==> src/rtl/fwd_hazard_ctrl.sv <==
// Operand forwarding and load-use hazard control for an in-order pipeline.
// Tracks the last DEPTH issued producers, picks the youngest matching producer
// per source operand, and stalls decode for one cycle on a load-use dependency.
module fwd_hazard_ctrl #(
  parameter int unsigned AW      = 3,
  parameter int unsigned NSRC    = 2,
  parameter int unsigned DEPTH   = 3,
  parameter int unsigned R0_ZERO = 0,
  localparam int unsigned SELW   = $clog2(DEPTH + 1)
) (
  input  logic                 clk,
  input  logic                 rst_n,
  input  logic                 id_valid,
  input  logic [NSRC*AW-1:0]   id_src_addr,
  input  logic [NSRC-1:0]      id_src_used,
  input  logic [AW-1:0]        id_dst_addr,
  input  logic                 id_dst_wen,
  input  logic                 id_is_load,
  input  logic                 flush,
  output logic                 stall,
  output logic                 ex_valid,
  output logic [NSRC*SELW-1:0] fwd_sel,
  output logic [15:0]          stall_cnt
);

  localparam int unsigned CNTW = 16;

  // One in-flight producer slot; slot 0 is the execute-stage occupant.
  typedef struct packed {
    logic          valid;
    logic [AW-1:0] dst;
    logic          wen;
    logic          is_load;
  } entry_t;

  entry_t              pipe_q [DEPTH];
  entry_t              entry_d;
  logic [AW-1:0]       src_addr [NSRC];
  logic [DEPTH-1:0]    hit [NSRC];
  logic [SELW-1:0]     cand [NSRC];
  logic [NSRC-1:0]     load_hit;
  logic                load_use;
  logic                issue;
  logic [NSRC*SELW-1:0] fwd_sel_d;
  logic [CNTW-1:0]     stall_cnt_d;

  // Unpack the flat source address bus.
  always_comb begin
    for (int n = 0; n < int'(NSRC); n++) begin
      src_addr[n] = id_src_addr[n*AW +: AW];
    end
  end

  // Producer/consumer match matrix; address 0 optionally never matches.
  always_comb begin
    for (int n = 0; n < int'(NSRC); n++) begin
      for (int i = 0; i < int'(DEPTH); i++) begin
        hit[n][i] = pipe_q[i].valid && pipe_q[i].wen && id_src_used[n] &&
                    (pipe_q[i].dst == src_addr[n]) &&
                    !((R0_ZERO != 0) && (src_addr[n] == '0));
      end
    end
  end

  // Youngest matching producer wins; code 0 selects the register file.
  always_comb begin
    for (int n = 0; n < int'(NSRC); n++) begin
      cand[n] = '0;
      for (int i = int'(DEPTH) - 1; i >= 0; i--) begin
        if (hit[n][i]) begin
          cand[n] = SELW'(i + 1);
        end
      end
    end
  end

  // Load result is not available in execute, so a slot-0 load match stalls.
  always_comb begin
    for (int n = 0; n < int'(NSRC); n++) begin
      load_hit[n] = hit[n][0] && pipe_q[0].is_load;
    end
    load_use = |load_hit;
  end

  // Flush overrides stall; stall is idle during reset since slot 0 is invalid.
  assign stall = id_valid && !flush && load_use;
  assign issue = id_valid && !stall && !flush;

  // Next slot-0 contents and next forwarding selects.
  always_comb begin
    entry_d         = '0;
    entry_d.valid   = issue;
    entry_d.dst     = id_dst_addr;
    entry_d.wen     = id_dst_wen;
    entry_d.is_load = id_is_load;
    fwd_sel_d       = '0;
    if (issue) begin
      for (int n = 0; n < int'(NSRC); n++) begin
        fwd_sel_d[n*SELW +: SELW] = cand[n];
      end
    end
  end

  // Saturating stall-cycle counter next value.
  always_comb begin
    stall_cnt_d = stall_cnt;
    if (stall && (stall_cnt != {CNTW{1'b1}})) begin
      stall_cnt_d = stall_cnt + CNTW'(1);
    end
  end

  // Producer shift register; the oldest slot falls off into the register file.
  always_ff @(posedge clk or negedge rst_n) begin
    if (!rst_n) begin
      for (int i = 0; i < int'(DEPTH); i++) begin
        pipe_q[i] <= '0;
      end
    end else begin
      pipe_q[0] <= entry_d;
      for (int i = 1; i < int'(DEPTH); i++) begin
        pipe_q[i] <= pipe_q[i-1];
      end
    end
  end

  // Registered forwarding selects and stall counter.
  always_ff @(posedge clk or negedge rst_n) begin
    if (!rst_n) begin
      fwd_sel   <= '0;
      stall_cnt <= '0;
    end else begin
      fwd_sel   <= fwd_sel_d;
      stall_cnt <= stall_cnt_d;
    end
  end

  assign ex_valid = pipe_q[0].valid;

endmodule

==> config.mk <==
export PLATFORM = ihp-sg13g2
export DESIGN_NAME = fwd_hazard_ctrl
export DESIGN_NICKNAME = d
export VERILOG_FILES = /design/src/rtl/fwd_hazard_ctrl.sv
export SDC_FILE = /design/constraint.sdc
export NUM_CORES = 1
export LEC_CHECK = 0
export BUFFER_PORTS_ARGS = -buffer_cell sg13g2_buf_4
export CAP_MARGIN = 20
export CORE_UTILIZATION = 54
export DETAILED_ROUTE_END_ITERATION = 12
export PLACE_DENSITY = 0.81
export SYNTH_ARGS = -nofsm -noshare
export SYNTH_HDL_FRONTEND = slang
export SYNTH_SLANG_ARGS = --single-unit
==> constraint.sdc <==
create_clock -name clk -period 1.3 [get_ports clk]
set_input_delay 0.195 -clock clk [delete_from_list [all_inputs] [get_ports clk]]
set_output_delay 0.195 -clock clk [all_outputs]
set_load 0.05 [all_outputs]
Word-level counts from Yosys, hierarchy flattened --
Index checks and enable logic that the tools add are counted.
Operators by class: $add $sub $neg 1, equality and inequality tests 7, mux-type cells 7, reduce and logical (&&, ||, !) cells 25
Operators with widths (count):
- $logic_and A1 B1 Y1 | 22
- $eq A3 B3 Y1 | 6
- $add A16 B1 Y16 const B | 1
- $ne A16 B16 Y1 const B | 1
- $mux W2 | 6
- $mux W4 | 1
- $logic_not A1 Y1 | 2
- $reduce_or A2 Y1 | 1
Word-level totals: register bits after elaboration 36, bits of input ports 17, output and inout port bits 22, word-level logic and storage cells 52

Logic depth before layout (Yosys ltp) --
Gate-level depths: netlist of the first run.
depth in word-level cells 10, gate-level depth with buffers 6, gate-level depth less buffers 5

Worst setup path after synthesis of the first run --
No wires, ideal clock.
path kind reg-to-reg, start point reg stall_cnt[1], end point reg stall_cnt[6], setup time 132 ps, arrival 1180 ps, data required time 1168 ps, path slack -12 ps, stages on the path, launching flop included 7, path buffers 1, clock period less this slack 1312 ps, path through dfrbpq_1 > and4_1 > nand4_1 > nor3_2 > buf_4 > nor3_1 > xor2_1
On the way: word-level cells in the longest chain between the ends 2, elaborated cells on any way between the ends 3, those cells by class add/sub (1); eq/ne (1); reduce/logical (1)
RTL lines:
- from (decl) | line 23 | output logic [15:0] stall_cnt
- from (signal assigned) | line 133 | stall_cnt <= stall_cnt_d;
- parallel branches: the longest is 2 deep, another holds $add A16 B1 Y16
Parallel ways; which one is timed is not known. A chain may end at the register's enable or synchronous reset.

Final worst setup path of the first run --
start point reg stall_cnt[7], end point reg stall_cnt[14]
Same word-level chain as after synthesis.

==> metrics, run 1 <==
DRC 0; CTS Sinks 36; final WL 5.38 mm; Rel. slew slack 91.3%; synth warn 1; HP Class primary input to register; cell total after placement 195; capturing point of the worst reg2reg path stall_cnt[14]; antenna viol nets, final 0; final core utilization 75.4%; pwr dens 545 nW/um^2; Worst-Margin Slew 218 ps; placer congestion estimate 0.504; Worst R2R Path Depth 6; # rows 19; crit end category register; fraction of layout cells with a size suffix above 1 35.8%; Multi-input gate area 1240 sq um; Critical Path RT 1400 ps; Die Area 12100 sq um; mapped cell area 3020 sq um; crit path max fanout 4; max-cap violations 0; H-tree Lvls 3; Worst setup SP type register; fmax 786 MHz; Root Buffer buf_4; Synth Net Count 161; Num CTS Buffers 9; Max clock buf depth 2; RSZ-0062 raised after global routing true; final critical-path share of the clock period a little over nine tenths; Post-CTS Hold Buffers 0; Worst R2R Setup Slack 30 ps; post-synthesis sequential area ratio between 50% and 60%; first-pass GRT wire length between 8 and 9 mm; final cell count without fillers 218; Core Area 5340 sq um; final net count 230; Yosys cell types 23; LEAKAGE about 110 nW; Fin. Hold Viols 0; Worst VDD drop 2.97 mV; Hold EP pipe_q[14]; First DRT Iteration DRCs 75; Clock Skew around 6 ps; Fillers 227; # setup viols final 0; initial antenna violation count 0; Worst Hold Launch id_dst_addr[0]; Synth Area per Inst 21.0 sq um; Synth-to-Final Area Change 33.5%; top_reg_cell synth dfrbpq_1; status finished clean; n_taps 0; CTS tree built; DR vias approximately 1200; crit path time final 1270 ps; Post-Syn Instances 144; largest net degree at the start of global routing 9; Via density 5.64; RR Startpoint stall_cnt[7]; Hold Crit Depth 1; Worst Path Class, Setup register to register; post-DR wirelength/cell 24.7 um; Starting Density ~57%; WP data arrival 1370 ps; I/O pin cnt 39; Die Width approximately 110 um; max-fanout violation count 0; Port Buffer Count 38; number of synthesized register bits 36; vias in the first global route 1276; Die Y between 100 and 150 um; Ant. Diodes 0; gr ovfl total 0; register area 1770 sq um; drt first pass iters 4; clock-pin slew on the worst setup and hold paths 40 ps; Clk Latency, worst-skew pair 220 ps; GR Util All Layers under 10%; max-slew violations 0; DP HPWL ~4.2 mm
-- report_power, final --
| part | internal, W | switching [W] | total, W |
|---|---|---|---|
| clock network | 0.000288 | 0.000248 | 0.000537 |
| logic | 0.0000620 | 0.0000671 | 0.000129 |
| registers | 0.00151 | 0.0000194 | 0.00153 |
-- registers in the layout, indices dropped and copies added (netlist names) --
name       cells
ex_valid       1
stall_cnt     16
pipe_q        15
fwd_sel        4
-- layout make-up --
class,instances,area share [%]
inverters,5,0.990
flip-flops and latches,36,43.9
repair buffers,60,19.9
clock inverters,4,0.540
multi-input cells,101,30.8
clock buffers,12,3.78
-- layer usage --
metal   track usage, %  share of wire, %  up-vias  routed length [um]
Metal2            17.5                58      547                3100
Metal1               -                 -      664                   -
Metal4               0               2.4        0                 128
Metal3            9.08                40       19                2150
Metal5               0                 0        -                   0
-- stage by stage --
stage	power [W]	TNS (ps)	hold slack [ps]	area, sq um	setup WS, ps
6_report	0.00220	0	62.7	4030	27.4
5_1_grt	0.00228	-360	31.9	4030	-57.1
4_1_cts	0.00221	0	53.1	3890	2.01
3_5_place_dp	0.00167	0	210	3670	33.7
3_3_place_gp	0.00167	0	209	3670	65.5
2_1_floorplan	0.00160	-3.73	192	3020	-3.73
-- worst max-delay path by stage --
stage	slack [ps]	depth (start not counted)	to	startpoint
after floorplan	-4	6	stall_cnt[6]	stall_cnt[6]
after global placement	70	5	stall_cnt[14]	stall_cnt[7]
after detailed placement	30	5	stall_cnt[14]	stall_cnt[7]
after CTS	2	7	stall	pipe_q[16]
after global routing	-60	7	stall	ex_valid
final	30	6	stall_cnt[14]	stall_cnt[7]
-- cells by family after synthesis --
group | share of synthesized area, %
XOR/XNOR | 14.4
flip-flops | 58.4
multiplexers | 1.80
buffers and inverters | 1.86
AND/OR/NAND/NOR | 21.3
AO/OA/AOI/OAI | 2.22
-- worst max-delay path, stage by stage, from the launching register on --
cell	delay, ps
dfrbpq_1	230
and4_2	240
nand4_1	130
buf_2	120
or2_1	140
nor3_2	110
mux2_1	170
-- cells in the mapped netlist (4+ instances only) --
cell      instances  area share, %
nand3_1           7            2.1
dfrbpq_1         36             58
nor4_1            4            1.4
xnor2_1           4            1.9
nand4_1           4            1.4
and2_1            6            1.8
nor2_1            7            1.7
nor3_2            9            4.9
nand2_1          11            2.6
nor3_1            4            1.2
xor2_1           26             12
inv_1             5           0.90
a21oi_1           4            1.2
-- cell usage in the layout (no fill, tap or decap), types with 2 or more instances in the layout --
cell type / n
buf_4: 49
dfrbpq_1: 32
xor2_1: 26
buf_1: 16
nand2_1: 11
nor3_2: 11
inv_1: 8
nand3_1: 7
nor2_1: 6
and2_1: 6
nor4_2: 4
xnor2_1: 4
nand4_1: 4
a21oi_1: 4
dfrbpq_2: 4
buf_2: 4
mux2_1: 3
o21ai_1: 2
nor4_1: 2
and3_1: 2
nor3_1: 2
buf_8: 2
-- timing repair --
item,in CTS,in global routing
gates resized for setup,6,16
endpoints found under the setup margin,1,16
setup buffers,3,4
pin swaps,3,6
Power figures use the tool's default switching activity.
==> inputs of run 2 (changes only) <==
Settings changed: CORE_ASPECT_RATIO from default to 0.7, HOLD_SLACK_MARGIN from default to 0.06.
==> run 2 against run 1 <==
Compared with the run above: first-iteration DRC count fell by 51%; global-route usage rose by 0.17 points; clock power fell by 4.8%; sequential power barely moved.
==> metrics, run 2 (synthesis results as in run 1) <==
status finished clean; Fillers 224 (-1.3%); initial antenna violation count 0 (unchanged); commonest non-fill, non-tap cells in the layout 47 x buf_4, 30 x dfrbpq_1, 26 x xor2_1; n_taps 0 (unchanged); Via density 5.78 (+2.4%); WP buf/inv 2 (+1); Clk Latency, worst-skew pair 220 ps (about the same); Fin. Hold Viols 0 (unchanged); I/O pin cnt 39 (unchanged); placer congestion estimate 0.474 (-6.0%); fraction of layout cells with a size suffix above 1 34.2% (-1.5 points); CTS tree built; max reg flops 16 (unchanged); # rows 16 (-3); Starting Density 56.3% (-0.29 points); Root Buffer buf_4; # setup viols final 0 (unchanged); crit path cell chain xor2_1 > nor4_2 > o21ai_1 > buf_2 > buf_1 > nor3_2 > xor2_1; max-slew violations 0 (unchanged); Max clock buf depth 2 (unchanged); crit path max fanout 4 (unchanged); setup TNS 0 ps (unchanged); DR vias 1265 (+2.8%); Ant. Diodes 0 (unchanged); Worst Path Class, Setup register to register; Metal3 WL 2.44 mm (+13%); DP HPWL 4.30 mm (+3.2%); fmax 786 MHz (about the same); Die Y 97.6 um (-11%); pwr dens 544 nW/um^2 (-0.12%); GR Util All Layers 6.53% (+0.17 points); Largest Register stall_cnt; final net count 234 (+1.7%); Worst-Margin Slew 229 ps (+11.0 ps); slowest stage delay, CP 200 ps (-40 ps); delay-heaviest family, CP simple AND/OR/NAND/NOR gates; post-DR wirelength/cell 25.5 um (+3.4%); RSZ-0062 raised after global routing true; Metal2 WL 3.07 mm (-0.84%); crit path time final 1270 ps (-0.378 ps); Die Width 124 um (+13%); Synth-to-Final Area Change 32.9%; CTS Sinks 36 (unchanged); Critical Path RT 1390 ps (about the same); largest net degree at the start of global routing 9 (unchanged); Worst VDD drop 4.79 mV (+61%); commonest non-fill, non-tap cell in the layout buf_4; Critical Path Most Common Cell xor2_1; Die Area 12100 sq um (+0.69%); Total Power 0.00219 W (-0.53%); clock-pin slew on the worst setup and hold paths 40 ps (about the same); final critical-path share of the clock period 97.9% (about the same); Metal4 wire len 76 um (-41%); final hold slack 179 ps (+116 ps); max-fanout violation count 0 (unchanged); final cell count without fillers 219 (+0.46%); Core Area 5370 sq um (+0.51%); final WL 5.59 mm (+3.8%); gr ovfl total 0 (unchanged); H-tree Lvls 3 (unchanged); Worst setup SP type register; WP data arrival 1360 ps (about the same); first-pass GRT wire length 8.59 mm (+2.9%); Port Buffer Count 38 (unchanged); First DRT Iteration DRCs 37 (-51%); Slowest-stage cell, CP dfrbpq_2; DRC 0 (unchanged); Rel. slew slack 90.9% (-0.44 points); Num CTS Buffers 9 (unchanged); LEAKAGE 117 nW (+4.4%); Clock Skew 7.11 ps (+1.02 ps); crit end category register; drt first pass iters 4 (unchanged); antenna viol nets, final 0 (unchanged); vias in the first global route 1308 (+2.5%); max-cap violations 0 (unchanged); HP Class primary input to asynchronous set/reset pin; biggest regs stall_cnt (16), pipe_q (15), fwd_sel (4); cell total after placement 197 (+1.0%)
==> run 2: cell types whose count changed in the layout (fill, tap and decap cells not counted), sizes merged <==
cell	delta
buf	-4
dlygate4sd3	+5
==> run 2: power by group <==
group	total (W)	internal, W	switching (W)
logic	0.000142	0.0000701	0.0000723
registers	0.00153	0.00151	0.0000191
clock network	0.000511	0.000263	0.000249
==> run 2: area by class of cell <==
class | count | area (sq um) | area share, %
clock buffers | 9 | 131 | 3.25
repair buffers | 64 | 826 | 20.6
multi-input cells | 101 | 1230 | 30.7
flip-flops and latches | 36 | 1770 | 44.2
inverters | 5 | 29.0 | 0.723
clock inverters | 4 | 21.8 | 0.542
==> run 2: worst paths after layout <==
kind | start | to | slack (ps) | depth (start not counted)
max in group asynchronous | rst_n | pipe_q[8] | 820 | 2
worst max-delay path | pipe_q[16] | stall_cnt[2] | 30 | 7
worst min-delay path | rst_n | pipe_q[7] | 180 | 1
worst max register to register | pipe_q[16] | stall_cnt[2] | 30 | 7
worst min register to register | pipe_q[11] | pipe_q[5] | 210 | 0
min in group clk | id_src_used[1] | fwd_sel[3] | 190 | 3
==> run 2: routing by layer <==
metal | global-route usage [%] | vias up | share of wire [%]
Metal1 | - | 669 | -
Metal2 | 17.2 | 578 | 55
Metal3 | 10.0 | 18 | 44
Metal4 | 0 | 0 | 1.4
Metal5 | 0 | - | 0
==> run 2: repair_timing <==
| action | CTS | global route |
|---|---|---|
| pin swaps | 1 | 9 |
| hold endpoints to repair | 5 | 0 |
| gates cloned | 0 | 0 |
| setup buffers | 2 | 2 |
| setup endpoints to repair | 1 | 13 |
| hold buffers | 5 | 0 |
| gates resized for setup | 2 | 13 |
==> run 2: through the flow <==
| stage | setup slack [ps] | cell area (sq um) | utilization [%] |
|---|---|---|---|
| after detailed placement | 4.54 | 3680 | 68.4 |
| after global routing | -59.6 | 4020 | 74.8 |
| after CTS | 11.5 | 3930 | 73.1 |
| final | 27.8 | 4020 | 74.8 |
| after floorplan | -3.73 | 3020 | - |
| after global placement | 23.1 | 3680 | 68.4 |
==> inputs of run 3 (changes only) <==
Settings changed: ABC_CLOCK_PERIOD_IN_PS from default to 1300, CORE_UTILIZATION 54 to 55, CTS_BUF_LIST from default to sg13g2_buf_8, PLACE_DENSITY 0.81 to 0.82.
==> run 3 against run 2 <==
Compared with the run above: register-to-register slack improved by 30 ps; count of clock-buffer cells in the layout unchanged; global-route usage grew 0.25 points; clock skew down 4.4 ps; final cell count grew 2.3%; non-clock buffer count is 2 higher; worst setup slack better by 29 ps; clock power is 62% higher; routed wire length shrank 3.3%; hold slack lost 65 ps; critical path type is now register to output port; critical endpoint is now stall; largest cell class unchanged; largest power group unchanged.
==> metrics, run 3 (synthesis results as in run 1) <==
status finished clean; commonest non-fill, non-tap cells in the layout 39 x buf_4, 31 x dfrbpq_1, 26 x xor2_1; Largest Register stall_cnt; HP Class primary input to register; Num CTS Buffers 9 (unchanged); DR vias 1270 (+0.40%); antenna viol nets, final 0 (unchanged); Die Y 97.0 um (-0.59%); fraction of layout cells with a size suffix above 1 33.5% (-0.76 points); final hold slack 113 ps (-65.4 ps); # setup viols final 0 (unchanged); Starting Density 56.6% (+0.31 points); LEAKAGE 114 nW (-2.7%); crit end category output port; setup TNS 0 ps (unchanged); WP data arrival 1050 ps (-310 ps); Metal2 WL 2.89 mm (-5.9%); CTS tree built; final cell count without fillers 224 (+2.3%); Total Power 0.00250 W (+14%); pwr dens 614 nW/um^2 (+13%); Die Width 124 um (-0.66%); fmax 804 MHz (+2.3%); GR Util All Layers 6.78% (+0.25 points); crit path time final 1240 ps (-28.5 ps); n_taps 0 (unchanged); Clk Latency, worst-skew pair 170 ps (-50 ps); max-fanout violation count 0 (unchanged); Die Area 12000 sq um (-1.2%); RR Startpoint pipe_q[16]; commonest non-fill, non-tap cell in the layout buf_4; Core Area 5340 sq um (-0.54%); Critical Path RT 1110 ps (-280 ps); H-tree Lvls 3 (unchanged); drt first pass iters 4 (unchanged); placer congestion estimate 0.498 (+5.2%); Worst setup SP type register; Worst Hold Launch id_is_load; Synth-to-Final Area Change 34.8%; Worst VDD drop 9.82 mV (+100%); Worst-Margin Slew 226 ps (-3.11 ps); Metal3 WL 2.44 mm (about the same); Fin. Hold Viols 0 (unchanged); post-DR wirelength/cell 24.1 um (-5.5%); clock-pin slew on the worst setup and hold paths 30 ps (about the same); Rel. slew slack 91.0% (+0.12 points); Root Buffer buf_8; Clock Skew 2.73 ps (-4.38 ps); final net count 236 (+0.85%); First DRT Iteration DRCs 35 (-5.4%); Metal4 wire len 66 um (-13%); max-cap violations 0 (unchanged); max reg flops 16 (unchanged); initial antenna violation count 0 (unchanged); RSZ-0062 raised after global routing true; final WL 5.40 mm (-3.3%); I/O pin cnt 39 (unchanged); Ant. Diodes 0 (unchanged); gr ovfl total 0 (unchanged); Via density 5.67 (-1.8%); crit path max fanout 3 (-1); max-slew violations 0 (unchanged); CP Launch Point pipe_q[16]; cell total after placement 201 (+2.0%); DP HPWL 4.17 mm (-3.0%); biggest regs stall_cnt (16), pipe_q (15), fwd_sel (4); # rows 16 (unchanged); CTS Sinks 36 (unchanged); Worst Path Class, Setup register to output port; vias in the first global route 1412 (+8.0%); first-pass GRT wire length 8.81 mm (+2.5%); final critical-path share of the clock period 95.7% (-2.2 points); Port Buffer Count 38 (unchanged); Max clock buf depth 2 (unchanged); largest net degree at the start of global routing 9 (unchanged); DRC 0 (unchanged)
run 3: changes by cell type in the layout (fill, tap and decap cells not counted), moves of 3 or more:
cell and delta:
buf_8 +9, buf_4 -8, dlygate4sd3_1 -5, buf_1 +3
buf_2 +3, inv_1 +3
run 3: worst paths after layout:
path	to	slack, ps	cells after the start
max	stall	60	6
min	pipe_q[12]	110	1
max reg2reg	stall_cnt[13]	60	7
min reg2reg	pipe_q[1]	210	0
max in group asynchronous	stall_cnt[2]	670	3
min in group asynchronous	stall_cnt[12]	230	1
run 3: where the power goes:
part	total (W)	switching, W	internal (W)
Combinational	0.000134	0.0000708	0.0000633
Sequential	0.00154	0.0000175	0.00152
Clock	0.000829	0.000306	0.000524
Total	0.00250	0.000394	0.00210
run 3: final cells by class:
type                    count  area [sq um]
flip-flops and latches     36          1770
fillers                   215          1270
multi-input cells         101          1210
repair buffers             66           807
clock buffers               9           212
clock inverters             7          38.1
inverters                   5          29.0
run 3: repair_timing:
item | 4_1_cts | 5_1_grt
hold buffers | 0 | 0
gates resized for setup | 1 | 10
setup buffers | 4 | 3
setup endpoints to repair | 2 | 13
pin swaps | 2 | 3
run 3: worst max-delay path, stage by stage (launching register included):
cell and delay [ps]:
dfrbpq_2 190, xor2_1 120, nor4_2 170, o21ai_1 160, buf_2 120, inv_2 40
buf_8 80
run 3: metal layers:
metal / GRT usage (%) / part of all wire, % / vias up
Metal4: 0 / 1.2 / 0
Metal1: - / - / 681
Metal3: 10.8 / 45 / 14
Metal5: 0 / 0 / -
Metal2: 17.2 / 54 / 575
run 3: through the flow:
stage,utilization [%],cell area [sq um],worst slack [ps]
4_1_cts,75.0,4010,22.6
3_3_place_gp,69.7,3720,32.1
6_report,76.2,4070,56.4
5_1_grt,76.2,4070,-2.86
2_1_floorplan,-,3020,-3.73
3_5_place_dp,69.7,3720,-43.4
